==> config.mk <==
export PLATFORM = ihp-sg13g2
export DESIGN_NAME = keccak_byte_feeder
export DESIGN_NICKNAME = d
export VERILOG_FILES = /design/src/rtl/keccak_pkg.sv /design/src/rtl/keccak_digest_serializer.sv /design/src/rtl/keccak_byte_feeder.sv
export SDC_FILE = /design/constraint.sdc
export NUM_CORES = 1
export LEC_CHECK = 0
export BUFFER_PORTS_ARGS = -buffer_cell sg13g2_buf_2
export CAP_MARGIN = 30
export CORE_MARGIN = 24
export CORE_UTILIZATION = 34
export DETAILED_ROUTE_END_ITERATION = 8
export SYNTH_ARGS = -nofsm -noshare
export SYNTH_HDL_FRONTEND = slang
export SYNTH_SLANG_ARGS = --single-unit
==> constraint.sdc <==
create_clock -name clk -period 2.69 [get_ports clk]
set_clock_uncertainty 0.15 [all_clocks]
set_input_delay 0.538 -clock clk [delete_from_list [all_inputs] [get_ports clk]]
set_output_delay 0.538 -clock clk [all_outputs]
set_load 0.01 [all_outputs]
==> src/rtl/keccak_pkg.sv <==
// keccak_pkg: definitions shared by the keccak byte feeder and the core's
// byte reorder logic.
//   feeder_state_t : feeder FSM state encoding
//   WORD_BYTES     : bytes per core input word
//   WORD_BITS      : bits per core input word
//   BYTE_BITS      : bits per byte lane
//   lane_msb()     : MSB bit index of byte lane n (lane 0 = bits [63:56])
package keccak_pkg;

  typedef enum logic [2:0] {
    ST_FILL,
    ST_SEND,
    ST_SEND_PAD,
    ST_WAIT_DIG,
    ST_DRAIN,
    ST_CLEAR
  } feeder_state_t;

  localparam int WORD_BYTES = 8;
  localparam int BYTE_BITS  = 8;
  localparam int WORD_BITS  = WORD_BYTES * BYTE_BITS;

  function automatic logic [5:0] lane_msb(input logic [2:0] lane);
    return 6'(WORD_BITS - 1 - BYTE_BITS * int'(lane));
  endfunction

endpackage

==> src/rtl/keccak_digest_serializer.sv <==
// keccak_digest_serializer: captures the core digest on a load strobe and
// replays it MSB byte first as a valid/ready byte stream.
// Ports:
//   clk, reset       : clock, synchronous active-high reset
//   load             : capture k_out and start draining
//   k_out            : digest from the core
//   d_data/d_valid   : digest byte stream out
//   d_ready          : downstream ready
//   d_last           : final digest byte
//   done             : one-cycle strobe on the last byte's handshake
module keccak_digest_serializer
  import keccak_pkg::*;
#(
  parameter int OUT_WIDTH = 512
) (
  input  logic                 clk,
  input  logic                 reset,
  input  logic                 load,
  input  logic [OUT_WIDTH-1:0] k_out,
  input  logic                 d_ready,
  output logic [7:0]           d_data,
  output logic                 d_valid,
  output logic                 d_last,
  output logic                 done
);

  localparam int NBYTES = OUT_WIDTH / BYTE_BITS;
  localparam int IW     = (NBYTES > 1) ? $clog2(NBYTES) : 1;

  logic [OUT_WIDTH-1:0] dig;
  logic [IW-1:0]        idx;
  logic                 active;
  logic                 last_byte;

  assign last_byte = (idx == IW'(NBYTES - 1));

  // The digest register shifts left one byte per handshake, so the current
  // byte is always the top lane and drains to zero once fully sent.
  always_ff @(posedge clk) begin
    if (reset) begin
      dig    <= '0;
      idx    <= '0;
      active <= 1'b0;
    end else if (load) begin
      dig    <= k_out;
      idx    <= '0;
      active <= 1'b1;
    end else if (active && d_ready) begin
      dig <= dig << BYTE_BITS;
      if (last_byte) begin
        idx    <= '0;
        active <= 1'b0;
      end else begin
        idx <= idx + 1'b1;
      end
    end
  end

  assign d_data  = dig[OUT_WIDTH-1 -: 8];
  assign d_valid = active;
  assign d_last  = active & last_byte;
  assign done    = active & d_ready & last_byte;

endmodule

==> src/rtl/keccak_byte_feeder.sv <==
// keccak_byte_feeder: packs a valid/ready message byte stream into 64-bit
// words for the keccak core, then replays the core digest as a byte stream
// and resets the core between messages.
// Optional feature: define KECCAK_FEEDER_TIMEOUT_EN to enable the digest
// watchdog (TIMEOUT_CYCLES) and the sticky err flag; otherwise err = 0.
// Ports:
//   clk, reset                  : clock, synchronous active-high reset
//   s_data/s_valid/s_ready/s_last : message byte stream in
//   k_reset, k_in, k_in_ready, k_is_last, k_byte_num : to the core
//   k_buffer_full, k_out, k_out_ready                : from the core
//   d_data/d_valid/d_ready/d_last : digest byte stream out
//   err                         : sticky digest timeout flag
//
// state       | meaning
// ------------+----------------------------------------------------
// ST_FILL     | accept message bytes into the word buffer
// ST_SEND     | offer the packed word to the core
// ST_SEND_PAD | offer the empty last word (length multiple of 8)
// ST_WAIT_DIG | wait for the core digest
// ST_DRAIN    | stream digest bytes out
// ST_CLEAR    | one-cycle core reset before the next message
module keccak_byte_feeder
  import keccak_pkg::*;
#(
  parameter int OUT_WIDTH      = 512,
  parameter int TIMEOUT_CYCLES = 1024
) (
  input  logic                 clk,
  input  logic                 reset,
  input  logic [7:0]           s_data,
  input  logic                 s_valid,
  output logic                 s_ready,
  input  logic                 s_last,
  output logic                 k_reset,
  output logic [63:0]          k_in,
  output logic                 k_in_ready,
  output logic                 k_is_last,
  output logic [2:0]           k_byte_num,
  input  logic                 k_buffer_full,
  input  logic [OUT_WIDTH-1:0] k_out,
  input  logic                 k_out_ready,
  output logic [7:0]           d_data,
  output logic                 d_valid,
  input  logic                 d_ready,
  output logic                 d_last,
  output logic                 err
);

  feeder_state_t state, state_next;
  logic [63:0]   word;
  logic [3:0]    cnt;
  logic          last_seen;
  logic          word_full;
  logic          partial;
  logic          dig_load;
  logic          dig_done;
  logic          timeout_hit;

  assign word_full = (cnt == 4'(WORD_BYTES));
  assign partial   = last_seen & ~word_full;

`ifdef KECCAK_FEEDER_TIMEOUT_EN
  localparam int TW = $clog2(TIMEOUT_CYCLES + 1);
  logic [TW-1:0] tmr;
`endif

  always_comb begin
    state_next  = state;
    s_ready     = 1'b0;
    k_in        = '0;
    k_in_ready  = 1'b0;
    k_is_last   = 1'b0;
    k_byte_num  = '0;
    dig_load    = 1'b0;
    timeout_hit = 1'b0;
    case (state)
      ST_FILL: begin
        s_ready = 1'b1;
        if (s_valid && (s_last || cnt == 4'(WORD_BYTES - 1)))
          state_next = ST_SEND;
      end
      ST_SEND: begin
        k_in_ready = 1'b1;
        k_in       = word;
        if (partial) begin
          k_is_last  = 1'b1;
          k_byte_num = cnt[2:0];
        end
        if (!k_buffer_full) begin
          if (last_seen && word_full) state_next = ST_SEND_PAD;
          else if (partial)           state_next = ST_WAIT_DIG;
          else                        state_next = ST_FILL;
        end
      end
      ST_SEND_PAD: begin
        k_in_ready = 1'b1;
        k_is_last  = 1'b1;
        if (!k_buffer_full) state_next = ST_WAIT_DIG;
      end
      ST_WAIT_DIG: begin
        if (k_out_ready) begin
          dig_load   = 1'b1;
          state_next = ST_DRAIN;
        end
`ifdef KECCAK_FEEDER_TIMEOUT_EN
        else if (tmr == '0) begin
          timeout_hit = 1'b1;
          state_next  = ST_FILL;
        end
`endif
      end
      ST_DRAIN: begin
        if (dig_done) state_next = ST_CLEAR;
      end
      ST_CLEAR: state_next = ST_FILL;
      default:  state_next = ST_FILL;
    endcase
    k_reset = reset | (state == ST_CLEAR) | timeout_hit;
  end

  always_ff @(posedge clk) begin
    if (reset) begin
      state     <= ST_FILL;
      word      <= '0;
      cnt       <= '0;
      last_seen <= 1'b0;
    end else begin
      state <= state_next;
      if (state == ST_FILL && s_valid) begin
        // First byte of a word also clears the stale lower lanes.
        if (cnt == '0) word <= {s_data, 56'h0};
        else           word[lane_msb(cnt[2:0]) -: 8] <= s_data;
        cnt       <= cnt + 1'b1;
        last_seen <= s_last;
      end else if (state != ST_FILL && state_next == ST_FILL) begin
        cnt       <= '0;
        last_seen <= 1'b0;
      end
    end
  end

`ifdef KECCAK_FEEDER_TIMEOUT_EN
  // Down-counter loaded on entry so the terminal count lands on the
  // TIMEOUT_CYCLES-th cycle spent in ST_WAIT_DIG.
  always_ff @(posedge clk) begin
    if (reset) begin
      tmr <= '0;
      err <= 1'b0;
    end else begin
      if (state != ST_WAIT_DIG && state_next == ST_WAIT_DIG)
        tmr <= TW'(TIMEOUT_CYCLES - 1);
      else if (state == ST_WAIT_DIG && tmr != '0)
        tmr <= tmr - 1'b1;
      if (timeout_hit) err <= 1'b1;
    end
  end
`else
  assign err = 1'b0;
`endif

  keccak_digest_serializer #(
    .OUT_WIDTH (OUT_WIDTH)
  ) u_serializer (
    .clk     (clk),
    .reset   (reset),
    .load    (dig_load),
    .k_out   (k_out),
    .d_ready (d_ready),
    .d_data  (d_data),
    .d_valid (d_valid),
    .d_last  (d_last),
    .done    (dig_done)
  );

endmodule

-- Word-level counts from Yosys, hierarchy flattened
Cells that the tools add are included.
- memories: 0
- bits in read-only memories: 0
- bits in writable memories: 0
- word-level logic and storage cells: 72
- bits in latches: 0
- bits of input ports: 527
- register bits: 591
- shift operators: 2
- eq/ne operators: 8
- multiply operators: 0
- div/mod/pow operators: 0
- bitwise operators: 6
- add/sub/neg operators: 4
- mux-type cells: 29
- magnitude comparators: 0
- reduce and logical (&&, ||, !) cells: 16
- operator list (operator ; number):
    two-way mux 512 bit ; 2
    two-way mux 64 bit ; 2
    variable shift 8 x 8 -> 71 bit, first input constant ; 1
    variable part select 8 x 8 -> 71 bit ; 1
    bitwise mux 64 bit ; 1
    two-way mux 3 bit ; 7
    case mux 3 bit (5 select lines) ; 1
    two-way mux 1 bit ; 10
    two-way mux 4 bit ; 2
    negator 6 -> 8 bit ; 1
    adder 6 x 1 -> 6 bit, second input constant ; 1
    == test 3 x 2 -> 1 bit, second input constant ; 2
    == test 3 bit, second input constant ; 2
    == test 6 bit, second input constant ; 1
    logical NOT 3 bit ; 2
    two-way mux 6 bit ; 1
    nonzero test 2 bit ; 3
    subtractor 6 bit, first input constant ; 1
    logical AND 1 bit ; 5
    adder 4 x 1 -> 4 bit, second input constant ; 1
    AND 1 bit ; 4
    == test 4 x 3 -> 1 bit, second input constant ; 1
    == test 4 bit, second input constant ; 1
    logical NOT 4 bit ; 1
    other kinds (9) ; 11

-- Depth between registers and ports, before layout
Gate-level depths: netlist of the first run.
- depth in word-level cells: 11
- depth in mapped cells: 9

-- Cells and area by module
Synthesis of the first run repeated with hierarchy kept, for this count alone.
- cells, all modules: 3275
- area total of the unflattened synthesis: 68001.3 um^2
- by module, submodules not included (module ; cells each ; times used ; area an instance (um^2) ; sequential area each (um^2)):
    keccak_digest_serializer ; 2835 ; 1 ; 61201.2 ; 25425.2
    keccak_byte_feeder ; 440 ; 1 ; 6800.0 ; 3527.2

-- Worst setup path before layout of the first run
No wires, ideal clock.
- kind: input-to-output
- from: in reset
- to: out k_reset
- path slack: 1.124 ns
- arrival time: 0.878 ns
- cell stages on the path: 4
- data required time: 2.002 ns
- path through: buf_1 buf_1 inv_1 o21ai_1
- cells in the longest elaborated chain, start to end: 1
- RTL lines (element ; RTL line ; RTL):
    start: declaration ; keccak_byte_feeder.sv:29 ; input logic reset,
    bitwise OR 1 bit ; keccak_byte_feeder.sv:118 ; k_reset = reset | (state == ST_CLEAR) | timeout_hit;
    end: declaration ; keccak_byte_feeder.sv:34 ; output logic k_reset,
Every way passes these cells.

-- Worst setup path after layout of the first run
- from: reg state[1]
- to: out k_in[62]
- cells in the longest elaborated chain, start to end: 2
- RTL lines (element ; RTL line ; RTL):
    start: declaration ; keccak_byte_feeder.sv:49 ; feeder_state_t state, state_next;
    start signal: assignment ; keccak_byte_feeder.sv:128 ; state <= state_next;
    == test 3 x 1 -> 1 bit ; keccak_byte_feeder.sv:76 ; case (state)
    two-way mux 64 bit ; keccak_byte_feeder.sv:76 ;
    end: declaration ; keccak_byte_feeder.sv:35 ; output logic [63:0] k_in,
Every way passes these cells.

==> flow_metrics.py, run 1 <==
metrics = {
    "outcome": {
        "status": "complete, but fails checks",
        "violations": "max-fanout violations",
    },
    "routing": {
        "routed_wl_mm": 156.0,
        "ant_nets": 0,
        "viasPerCell": 5.455,
        "drc_errors": 0,
        "drt-initial-drc-count": 2002,
        "drt-wirelength-per-cell_um": 28.09,
        "first_pass_iters": 5,
        "vias": 30300,
    },
    "timing": {
        "rsz0062_at_grt": "false",
        "final_hold_viol_count": 0,
        "fin_setup_tns_ns": 0,
        "setup_viol": 0,
        "min_period_ns": 2.321,
        "finalCritPeriodShare_pct": 86.27,
        "slew_headroom_pct": 82.74,
        "tightest_slew_ns": 0.4328,
        "setup_ws_ns": 0.3692,
        "max_clock_freq_ghz": 0.4309,
        "slew_violations": 0,
        "drv_fanout": 1,
    },
    "synth": {
        "ys_types": 31,
        "avgSynthCellArea_um2": 14.80,
        "synth_area_leader_cell": "dfrbpq_1",
        "synth_warnings": 1,
        "ys_ff_latch": 591,
        "synthesis.area_um2": 56440,
        "ys_seq_area_share_pct": 51.30,
        "ys.flop_type": "dfrbpq_1",
        "synthTopCellsByCount": "1,051 x nand2_1, 1,045 x a21oi_1, 591 x dfrbpq_1",
        "netlist.area_leader.share_pct": 51.30,
        "syn_inst": 3812,
        "synthTopCellsByArea": "dfrbpq_1 51%, a21oi_1 17%, nand2_1 14%, nor2_1 7.2%, buf_2 2.8%",
        "yosysMostFrequentCell": "nand2_1",
    },
    "pwr": {
        "leakagePower_nw": 5987,
        "pwr_density_cell_nw_per_um2": 278.4,
        "ir_worst_vdd_mv": 8.754,
    },
    "placement": {
        "place_congestion": 0.6063,
        "numPortBuffers": 607,
        "placed_area_um2": 66000,
        "dp_hpwl_mm": 121.7,
        "place_inst": 5163,
        "pre_cts_ws_ns": 0.5237,
    },
    "floorplan": {
        "fp.dieW_um": 455.4,
        "fp.dieH_um": 455.4,
        "ios": 609,
        "fp-row-count": 107,
        "core_um2": 164600,
        "nWellTaps": 0,
        "die_area_um2": 207400,
        "start_util_pct": 34.28,
    },
    "grt": {
        "first_global_vias": 29550,
        "antenna_found_initial": 0,
        "grtUsageTotal_pct": 8.982,
        "grt_pass1_wl_mm": 217.0,
        "grt-ovfl-total": 0,
        "grt_max_degree": 17,
    },
    "setup_path": {
        "start_kind": "flip-flop",
        "crit_required_ns": 2.00,
        "cp-end-kind": "output pin",
        "cp_max_fo": 8,
        "critPathArrivalTime_ns": 1.63,
        "r2r_cells": 11,
        "crit_type": "flip-flop to output pin",
    },
    "finish": {
        "fill_cells": 9913,
        "area_delta_synth_final_pct": 33.24,
        "final_nets": 6076,
        "final_area_um2": 75200,
        "final_cells": 5554,
        "final_layout_size_suffix_gt1_share_pct": 13.61,
        "final_util_pct": 45.68,
        "diodes": 0,
    },
    "clock_network": {
        "cts_root_buffer": "buf_16",
        "cts_max_level": 4,
        "cts_tree": "done",
        "clock_sinks": 591,
        "cts_buffers": 91,
        "path_clk_slew_ns": 0.02,
        "ctsLongestPathBuffers": 3,
        "cts_setup_buffers": 0,
        "clock_latency_ns": 0.39,
    },
    "hold_path": {
        "hp-class": "flip-flop to flip-flop",
        "min_path_cells": 2,
    },
    "job": {
        "maxCapViolCount": 0,
    },
}
-- metal layers --
metal	share of wire [%]	GRT usage, %	up-vias	wire, um
Metal1	-	-	15910	-
Metal5	0.029	0	-	45
Metal2	53	21.64	13690	82350
Metal3	44	14.89	700	68900
Metal4	3.0	0.001995	4	4715
-- registers in the layout, indices dropped and copies added, names as in the netlist --
| register | cells |
|---|---|
| u_serializer.d_valid | 1 |
| u_serializer.dig | 512 |
| last_seen | 1 |
| u_serializer.idx | 6 |
| word | 64 |
| state | 3 |
| cnt | 4 |
-- per-stage QoR --
stage / power [mW] / hold slack, ns
after global placement: 12.72 / 0.1339
after detailed placement: 12.72 / 0.1452
after floorplan: 12.31 / 0.1223
after global routing: 21.49 / 0.0002834
final: 20.94 / 0.1492
after CTS: 20.73 / 0.09423
-- worst paths after layout --
| check | slack, ns | endpoint | from |
|---|---|---|---|
| setup / recovery | 0.37 | k_in[62] | state[1] |
| hold / removal | 0.15 | word[29] | word[29] |
| setup reg to reg | 0.80 | u_serializer.dig[300] | state[0] |
| hold reg to reg | 0.15 | word[29] | word[29] |
-- timing repair --
item,in CTS,in global routing
hold buffers,0,293
setup endpoints to repair,0,41
hold endpoints to repair,0,293
resized for setup,0,1
-- cell usage in the layout (no fill, tap or decap), types with 2 or more instances in the layout --
cell	n
or2_1	2
nor2_1	559
a22oi_1	49
dfrbpq_1	591
nand2b_1	8
buf_8	8
o21ai_1	3
a21o_1	4
nand4_1	12
xor2_1	2
nand3_1	14
inv_1	8
nor3_1	11
nand2_1	1051
a21oi_1	1045
xnor2_1	6
dlygate4sd3_1	293
and3_1	4
nand3b_1	10
nor2_2	3
buf_2	636
tiehi	591
buf_1	463
buf_4	6
and2_1	67
buf_16	97
nor3_2	5
nor4_1	2
-- cells by family (layout without fill, tap and decap cells) --
| family | after synthesis | after routing | synth area share, % |
|---|---|---|---|
| simple gates | 1750 | 1750 | 23.19 |
| flops | 591 | 591 | 51.30 |
| compound gates | 1102 | 1102 | 17.90 |
| xor+xnor | 8 | 8 | 0.2058 |
| buf+inv | 359 | 1511 | 7.369 |
| other cells | 2 | 592 | 0.02572 |
-- report_power, final --
| group | switching, mW | internal (mW) |
|---|---|---|
| Sequential | 0.0119 | 11.9 |
| Clock | 2.78 | 5.24 |
| Combinational | 0.488 | 0.481 |
-- layout make-up --
type	instances	area, um^2	share of cell area (%)
clock buffer	97	4400	5.851
sequential	591	28950	38.50
clock inverter	1	5.443	0.007239
inverter	7	38.10	0.05067
timing repair buffer	1406	14190	18.87
multi-input combinational	2860	23310	31.00
tie	592	4296	5.714
-- worst max-delay path: stages, from the launching register on --
cell	delay, ns
dfrbpq_1	0.21
nand2b_1	0.19
nor2_2	0.23
buf_1	0.21
buf_1	0.19
and2_1	0.15
buf_2	0.11
Power figures use the tool's default switching activity.
==> run 2, diff against run 1 <==
--- a/config.mk
+++ b/config.mk
@@ -10,6 +10,7 @@
 export CORE_MARGIN = 24
 export CORE_UTILIZATION = 34
 export DETAILED_ROUTE_END_ITERATION = 8
+export RECOVER_POWER = 50
 export SYNTH_ARGS = -nofsm -noshare
 export SYNTH_HDL_FRONTEND = slang
 export SYNTH_SLANG_ARGS = --single-unit
==> run 2 against run 1 <==
- the flow still finishes with violations (max-fanout violations)
- worst setup slack improved by 0.010 ns
- first-iteration DRC count increased by 3.1%
- combinational power is essentially flat
- hold slack about the same
- die area did not move
- non-clock buffer count is the same
- sequential share of layout area grew 0.075 points
- critical endpoint unchanged
- largest power group unchanged
- highest routed layer unchanged
==> flow_metrics.py, run 2 (same netlist as run 1, synthesis figures left out) <==
metrics = {
    "timing": {
        "rsz0062_at_grt": "false",
        "min_period_ns": 2.310,
        "drv_fanout": 1,
        "setup_ws_ns": 0.3797,
        "final_hold_viol_count": 0,
        "slew_headroom_pct": 69.62,
        "tightest_slew_ns": 0.7617,
        "finalCritPeriodShare_pct": 85.89,
        "fin_setup_tns_ns": 0,
        "slew_violations": 0,
        "setup_viol": 0,
        "hold_ws_ns": 0.1492,
        "max_clock_freq_ghz": 0.4328,
    },
    "setup_path": {
        "worst_path_max_delay_cell": "nor2_2",
        "crit_required_ns": 2.00,
        "critPathArrivalTime_ns": 1.62,
        "cp-end-kind": "output pin",
        "crit_type": "flip-flop to output pin",
        "cp_max_fo": 8,
        "start_kind": "flip-flop",
        "crit_path_cell_trace": "nand2b_1 -> nor2_2 -> buf_1 -> buf_1 -> and2_1 -> buf_2",
        "crit_top_cell": "buf_1",
        "slowest_delay_ns": 0.24,
    },
    "finish": {
        "top_register": "u_serializer.dig",
        "final_layout_size_suffix_gt1_share_pct": 13.11,
        "top_regs": "u_serializer.dig (512), word (64), u_serializer.idx (6)",
        "final_nets": 6076,
        "final_util_pct": 45.59,
        "area_delta_synth_final_pct": 32.98,
        "largest_register_ffs": 512,
        "diodes": 0,
        "layout.cells.most_common_list": "1,051 x nand2_1, 1,045 x a21oi_1, 619 x buf_2",
        "final_common_cell": "nand2_1",
        "final_cells": 5554,
    },
    "pwr": {
        "pwr_density_cell_nw_per_um2": 279.0,
        "leakagePower_nw": 5989,
        "p_clk_share_pct": 38.3,
        "ir_worst_vdd_mv": 8.754,
        "p_sw_mw": 3.280,
        "internal_power_mw": 17.65,
        "switching_share_pct": 15.67,
        "combPwrFrac_pct": 4.6,
        "seqPwrFrac_pct": 57.1,
    },
    "floorplan": {
        "nWellTaps": 0,
        "start_util_pct": 34.28,
        "fp.dieH_um": 455.4,
        "core_um2": 164600,
        "ios": 609,
        "fp-row-count": 107,
        "fp.dieW_um": 455.4,
        "die_area_um2": 207400,
    },
    "routing": {
        "drt-wirelength-per-cell_um": 28.08,
        "drc_errors": 0,
        "drt-initial-drc-count": 2065,
        "vias": 30350,
        "viasPerCell": 5.464,
        "first_pass_iters": 5,
        "routed_wl_mm": 155.9,
        "ant_nets": 0,
    },
    "grt": {
        "grt_pass1_wl_mm": 217.0,
        "grt_max_degree": 17,
        "first_global_vias": 29550,
        "grtUsageTotal_pct": 8.982,
        "antenna_found_initial": 0,
        "grt-ovfl-total": 0,
    },
    "clock_network": {
        "clock_sinks": 591,
        "cts_buffers": 91,
        "ctsLongestPathBuffers": 3,
        "cts_tree": "done",
        "cts_root_buffer": "buf_16",
        "cts_max_level": 4,
        "clock_latency_ns": 0.39,
        "path_clk_slew_ns": 0.02,
    },
    "placement": {
        "place_inst": 5163,
        "pre_cts_ws_ns": 0.5237,
        "numPortBuffers": 607,
        "place_congestion": 0.6063,
        "dp_hpwl_mm": 121.7,
    },
    "job": {
        "maxCapViolCount": 0,
    },
    "outcome": {
        "status": "complete, but fails checks",
        "violations": "max-fanout violations",
    },
    "hold_path": {
        "hp-class": "flip-flop to flip-flop",
    },
}
[run 2: cell types whose count changed in the layout (fill, tap and decap cells not counted), moves of 2 or more]
| cell | previous run | this run |
|---|---|---|
| buf_2 | 636 | 619 |
| buf_4 | 6 | 3 |
| nor3_2 | 5 | 3 |
| buf_8 | 8 | 4 |
| nor3_1 | 11 | 13 |
| buf_1 | 463 | 487 |
[run 2: critical path: cells and delay by family, from the launching register on]
family,cells,cell delay [ns]
buffers and inverters,3,0.50
AND/OR/NAND/NOR,3,0.57
flip-flops,1,0.21
[run 2: repair_timing]
action / 4_1_cts / 5_1_grt
setup buffers: 0 / 0
setup endpoints to repair: 0 / 41
hold endpoints to repair: 0 / 293
hold buffers: 0 / 293
resized for setup: 0 / 1
[run 2: power by group through the flow]
stage	Clock [mW]	Sequential, mW	Combinational (mW)
6_report	8.03	11.9	0.966
5_1_grt	8.51	11.9	1.04
4_1_cts	8.11	11.9	0.673
3_5_place_dp	0	12.0	0.672
3_3_place_gp	0	12.0	0.675
2_1_floorplan	0	12.0	0.275
[run 2: metrics by stage]
step	power [mW]	cell area, um^2
CTS	20.73	70410
global placement	12.72	66000
finish	20.94	75050
detailed placement	12.72	66000
floorplan	12.31	60720
global route	21.49	75050
[run 2: final cells by class]
class / count / area [um^2]
Fill cell: 9928 / 89580
Sequential cell: 591 / 28950
Multi-Input combinational cell: 2860 / 23280
Timing Repair Buffer: 1406 / 14070
Clock buffer: 97 / 4400
Tie cell: 592 / 4296
Inverter: 7 / 38.10
Clock inverter: 1 / 5.443
[run 2: per-layer routing]
layer	vias up	routed length, um	track usage (%)	share of wire [%]
Metal1	15910	-	-	-
Metal2	13680	81950	21.64	53
Metal3	750	68940	14.89	44
Metal4	10	4996	0.001995	3.2
Metal5	-	57	0	0.037
[run 2: path summary, 6_finish.rpt]
| kind | cells past startpoint | slack, ns | start | to |
|---|---|---|---|---|
| hold reg to reg | 2 | 0.15 | word[29] | word[29] |
| setup / recovery | 6 | 0.38 | state[1] | k_in[62] |
| hold / removal | 2 | 0.15 | word[29] | word[29] |
| setup reg to reg | 11 | 0.55 | state[1] | u_serializer.dig[300] |
==> run 3, diff against run 2 <==
--- a/config.mk
+++ b/config.mk
@@ -9,8 +9,10 @@
 export CAP_MARGIN = 30
 export CORE_MARGIN = 24
 export CORE_UTILIZATION = 34
+export CTS_BUF_LIST = sg13g2_buf_8
 export DETAILED_ROUTE_END_ITERATION = 8
 export RECOVER_POWER = 50
 export SYNTH_ARGS = -nofsm -noshare
 export SYNTH_HDL_FRONTEND = slang
+export SYNTH_HIERARCHICAL = 1
 export SYNTH_SLANG_ARGS = --single-unit
==> run 3 against run 2 <==
- the flow still finishes with violations (max-fanout violations)
- sequential share of layout area fell by 0.47 points
- sequential power barely moved
- clock power fell by 37%
- design area rose by 1.2%
- count of clock-buffer cells in the layout did not move
- area after synthesis rose by 20%
- critical path type is now flip-flop to flip-flop
- largest power group unchanged
- hold slack improved by 0.0075 ns
- largest cell class is now multi-input combinational cells
- critical path depth rose by 3
- synthesized cell count fell by 14%
- die area rose by 18%
==> flow_metrics.py, run 3 <==
metrics = {
    "setup_path": {
        "crit_path_cell_trace": "nor2b_1 -> and2_1 -> a21o_1 -> buf_1 -> buf_1 -> buf_2 -> buf_1 -> nor2_2 -> nor3_2",
        "slowest_delay_ns": 0.32,
        "start_kind": "flip-flop",
        "r2r_cells": 9,
        "path_buf_inv": 4,
        "cp_max_fo": 8,
        "critPathTopFamily": "buffers and inverters",
        "r2r_start": "state[0]",
        "worst_path_max_delay_cell": "a21o_1",
        "rr_endpoint": "u_serializer/dig[389]",
        "crit_required_ns": 2.83,
        "rrSetupSlack_ns": 0.31,
        "critPathArrivalTime_ns": 2.52,
        "crit_top_cell": "buf_1",
        "crit_type": "flip-flop to flip-flop",
        "cp-end-kind": "flip-flop",
    },
    "hold_path": {
        "hp-class": "flip-flop to flip-flop",
        "holdPathEnd": "word[57]",
        "min_path_cells": 2,
        "holdCritStartpoint": "word[57]",
    },
    "grt": {
        "first_global_vias": 28340,
        "grtUsageTotal_pct": 7.736,
        "grt_pass1_wl_mm": 217.2,
        "antenna_found_initial": 1,
        "grt_max_degree": 17,
        "grt-ovfl-total": 0,
    },
    "finish": {
        "largest_register_ffs": 512,
        "final_common_cell": "nor2_2",
        "final_layout_size_suffix_gt1_share_pct": 39.51,
        "final_area_um2": 75980,
        "area_delta_synth_final_pct": 11.73,
        "layout.cells.most_common_list": "681 x nor2_2, 636 x buf_2, 591 x dfrbpq_1, 591 x tiehi, 496 x mux2_1",
        "final_nets": 5331,
        "top_register": "u_serializer/dig",
        "top_regs": "u_serializer/dig (512), word (64), u_serializer/idx (6)",
    },
    "synth": {
        "synthesis.area_um2": 68000,
        "netlist.area_leader.share_pct": 42.58,
        "ys_seq_area_share_pct": 42.58,
        "ys.flop_type": "dfrbpq_1",
        "synth_warnings": 4,
        "ys_types": 39,
        "synthTopCellsByArea": "dfrbpq_1 43%, nor2_2 14%, mux2_1 13%, nor3_2 11%, buf_16 9.7%",
        "yosysMostFrequentCell": "nor2_2",
        "avgSynthCellArea_um2": 20.76,
        "syn_inst": 3275,
        "ys_ff_latch": 591,
        "synthTopCellsByCount": "869 x nor2_2, 591 x dfrbpq_1, 496 x mux2_1",
        "synth_area_leader_cell": "dfrbpq_1",
    },
    "timing": {
        "fin_setup_tns_ns": 0,
        "min_period_ns": 2.380,
        "rsz0062_at_grt": "false",
        "finalCritPeriodShare_pct": 88.46,
        "final_hold_viol_count": 0,
        "drv_fanout": 1,
        "max_clock_freq_ghz": 0.4202,
        "slew_headroom_pct": 80.92,
        "tightest_slew_ns": 0.4784,
        "setup_viol": 0,
        "hold_ws_ns": 0.1567,
        "setup_ws_ns": 0.3104,
        "slew_violations": 0,
    },
    "pwr": {
        "leakagePower_nw": 7954,
        "p_sw_mw": 2.879,
        "internal_power_mw": 14.92,
        "ir_worst_vdd_mv": 12.43,
        "p_total_mw": 17.80,
        "switching_share_pct": 16.17,
        "p_clk_share_pct": 28.3,
        "combPwrFrac_pct": 4.6,
        "seqPwrFrac_pct": 67.1,
        "pwr_density_cell_nw_per_um2": 234.3,
    },
    "placement": {
        "dp_hpwl_mm": 123.1,
        "placed_area_um2": 73480,
        "numPortBuffers": 607,
        "place_congestion": 0.5708,
        "pre_cts_ws_ns": 0.1087,
    },
    "routing": {
        "ant_nets": 0,
        "drc_errors": 0,
        "drt-wirelength-per-cell_um": 31.34,
        "vias": 25830,
        "routed_wl_mm": 150.8,
        "first_pass_iters": 5,
        "viasPerCell": 5.369,
        "dr_wl_metal3_mm": 72.01,
        "wl_metal2_mm": 77.35,
        "highest_layer": "Metal5",
        "drt-initial-drc-count": 1014,
        "wl_metal4_mm": 1.430,
    },
    "floorplan": {
        "fp.dieH_um": 495.2,
        "ios": 609,
        "die_area_um2": 245200,
        "core_um2": 197600,
        "nWellTaps": 0,
        "fp-row-count": 117,
        "fp.dieW_um": 495.2,
        "start_util_pct": 34.41,
    },
    "clock_network": {
        "clock_latency_ns": 0.43,
        "path_clk_slew_ns": 0.04,
        "cts_tree": "done",
        "cts_buffers": 92,
        "ctsLongestPathBuffers": 3,
        "cts_root_buffer": "buf_8",
        "clock_sinks": 591,
        "cts_max_level": 4,
    },
    "job": {
        "maxCapViolCount": 0,
    },
    "outcome": {
        "status": "complete, but fails checks",
        "violations": "max-fanout violations",
    },
}
-- run 3: kinds of logic after synthesis --
family          share of synthesized area, %
compound gates                         1.365
xor+xnor                             0.08538
mux                                    13.23
other cells                          0.03202
buf+inv                                11.91
flops                                  42.58
simple gates                           30.80
-- run 3: layout make-up --
cell class	instances	area (um^2)
antenna	1	5.443
clock buffer	97	2288
clock inverter	4	30.84
fill	12410	121700
inverter	6	32.66
multi-input combinational	2396	30200
sequential	591	28950
tie	592	4296
timing repair buffer	1125	10180
-- run 3: worst max path at each step --
stage / end / start / cells past startpoint
floorplan: u_serializer/dig[119] / k_out_ready / 9
global placement: u_serializer/dig[424] / k_out_ready / 10
detailed placement: u_serializer/dig[106] / k_out_ready / 11
CTS: k_in[57] / state[1] / 8
global route: k_in[57] / state[1] / 9
finish: u_serializer/dig[389] / state[0] / 9
-- run 3: what timing repair did --
| action | CTS | global route |
|---|---|---|
| resized for setup | 0 | 1 |
| endpoints found under the setup margin | 0 | 33 |
| hold endpoints to repair | 0 | 67 |
| setup buffers | 0 | 1 |
| hold buffers | 0 | 67 |
-- run 3: power groups by stage --
stage	clock network (mW)	logic (mW)	registers [mW]
CTS	5.15	0.760	11.9
global route	5.52	0.905	11.9
detailed placement	0	0.757	12.1
global placement	0	0.760	12.1
finish	5.04	0.826	11.9
floorplan	0	0.337	12.1
-- run 3: worst register-to-register path: cells and delay by family, from the launching register on --
kind / cells / stage delay [ns]
AO/OA/AOI/OAI: 1 / 0.32
buffers and inverters: 4 / 0.91
flip-flops: 1 / 0.26
AND/OR/NAND/NOR: 4 / 0.62
-- run 3: per-layer routing --
| metal | vias up | GRT usage, % |
|---|---|---|
| Metal1 | 13920 | - |
| Metal2 | 11720 | 17.71 |
| Metal3 | 189 | 13.58 |
| Metal4 | 2 | 0 |
| Metal5 | - | 0 |
-- run 3: per-stage QoR --
stage,instances,utilization (%)
final,4812,38.44
after global routing,4811,38.44
after CTS,4743,38.35
after detailed placement,4642,37.18
after global placement,4639,37.17
after floorplan,3864,-
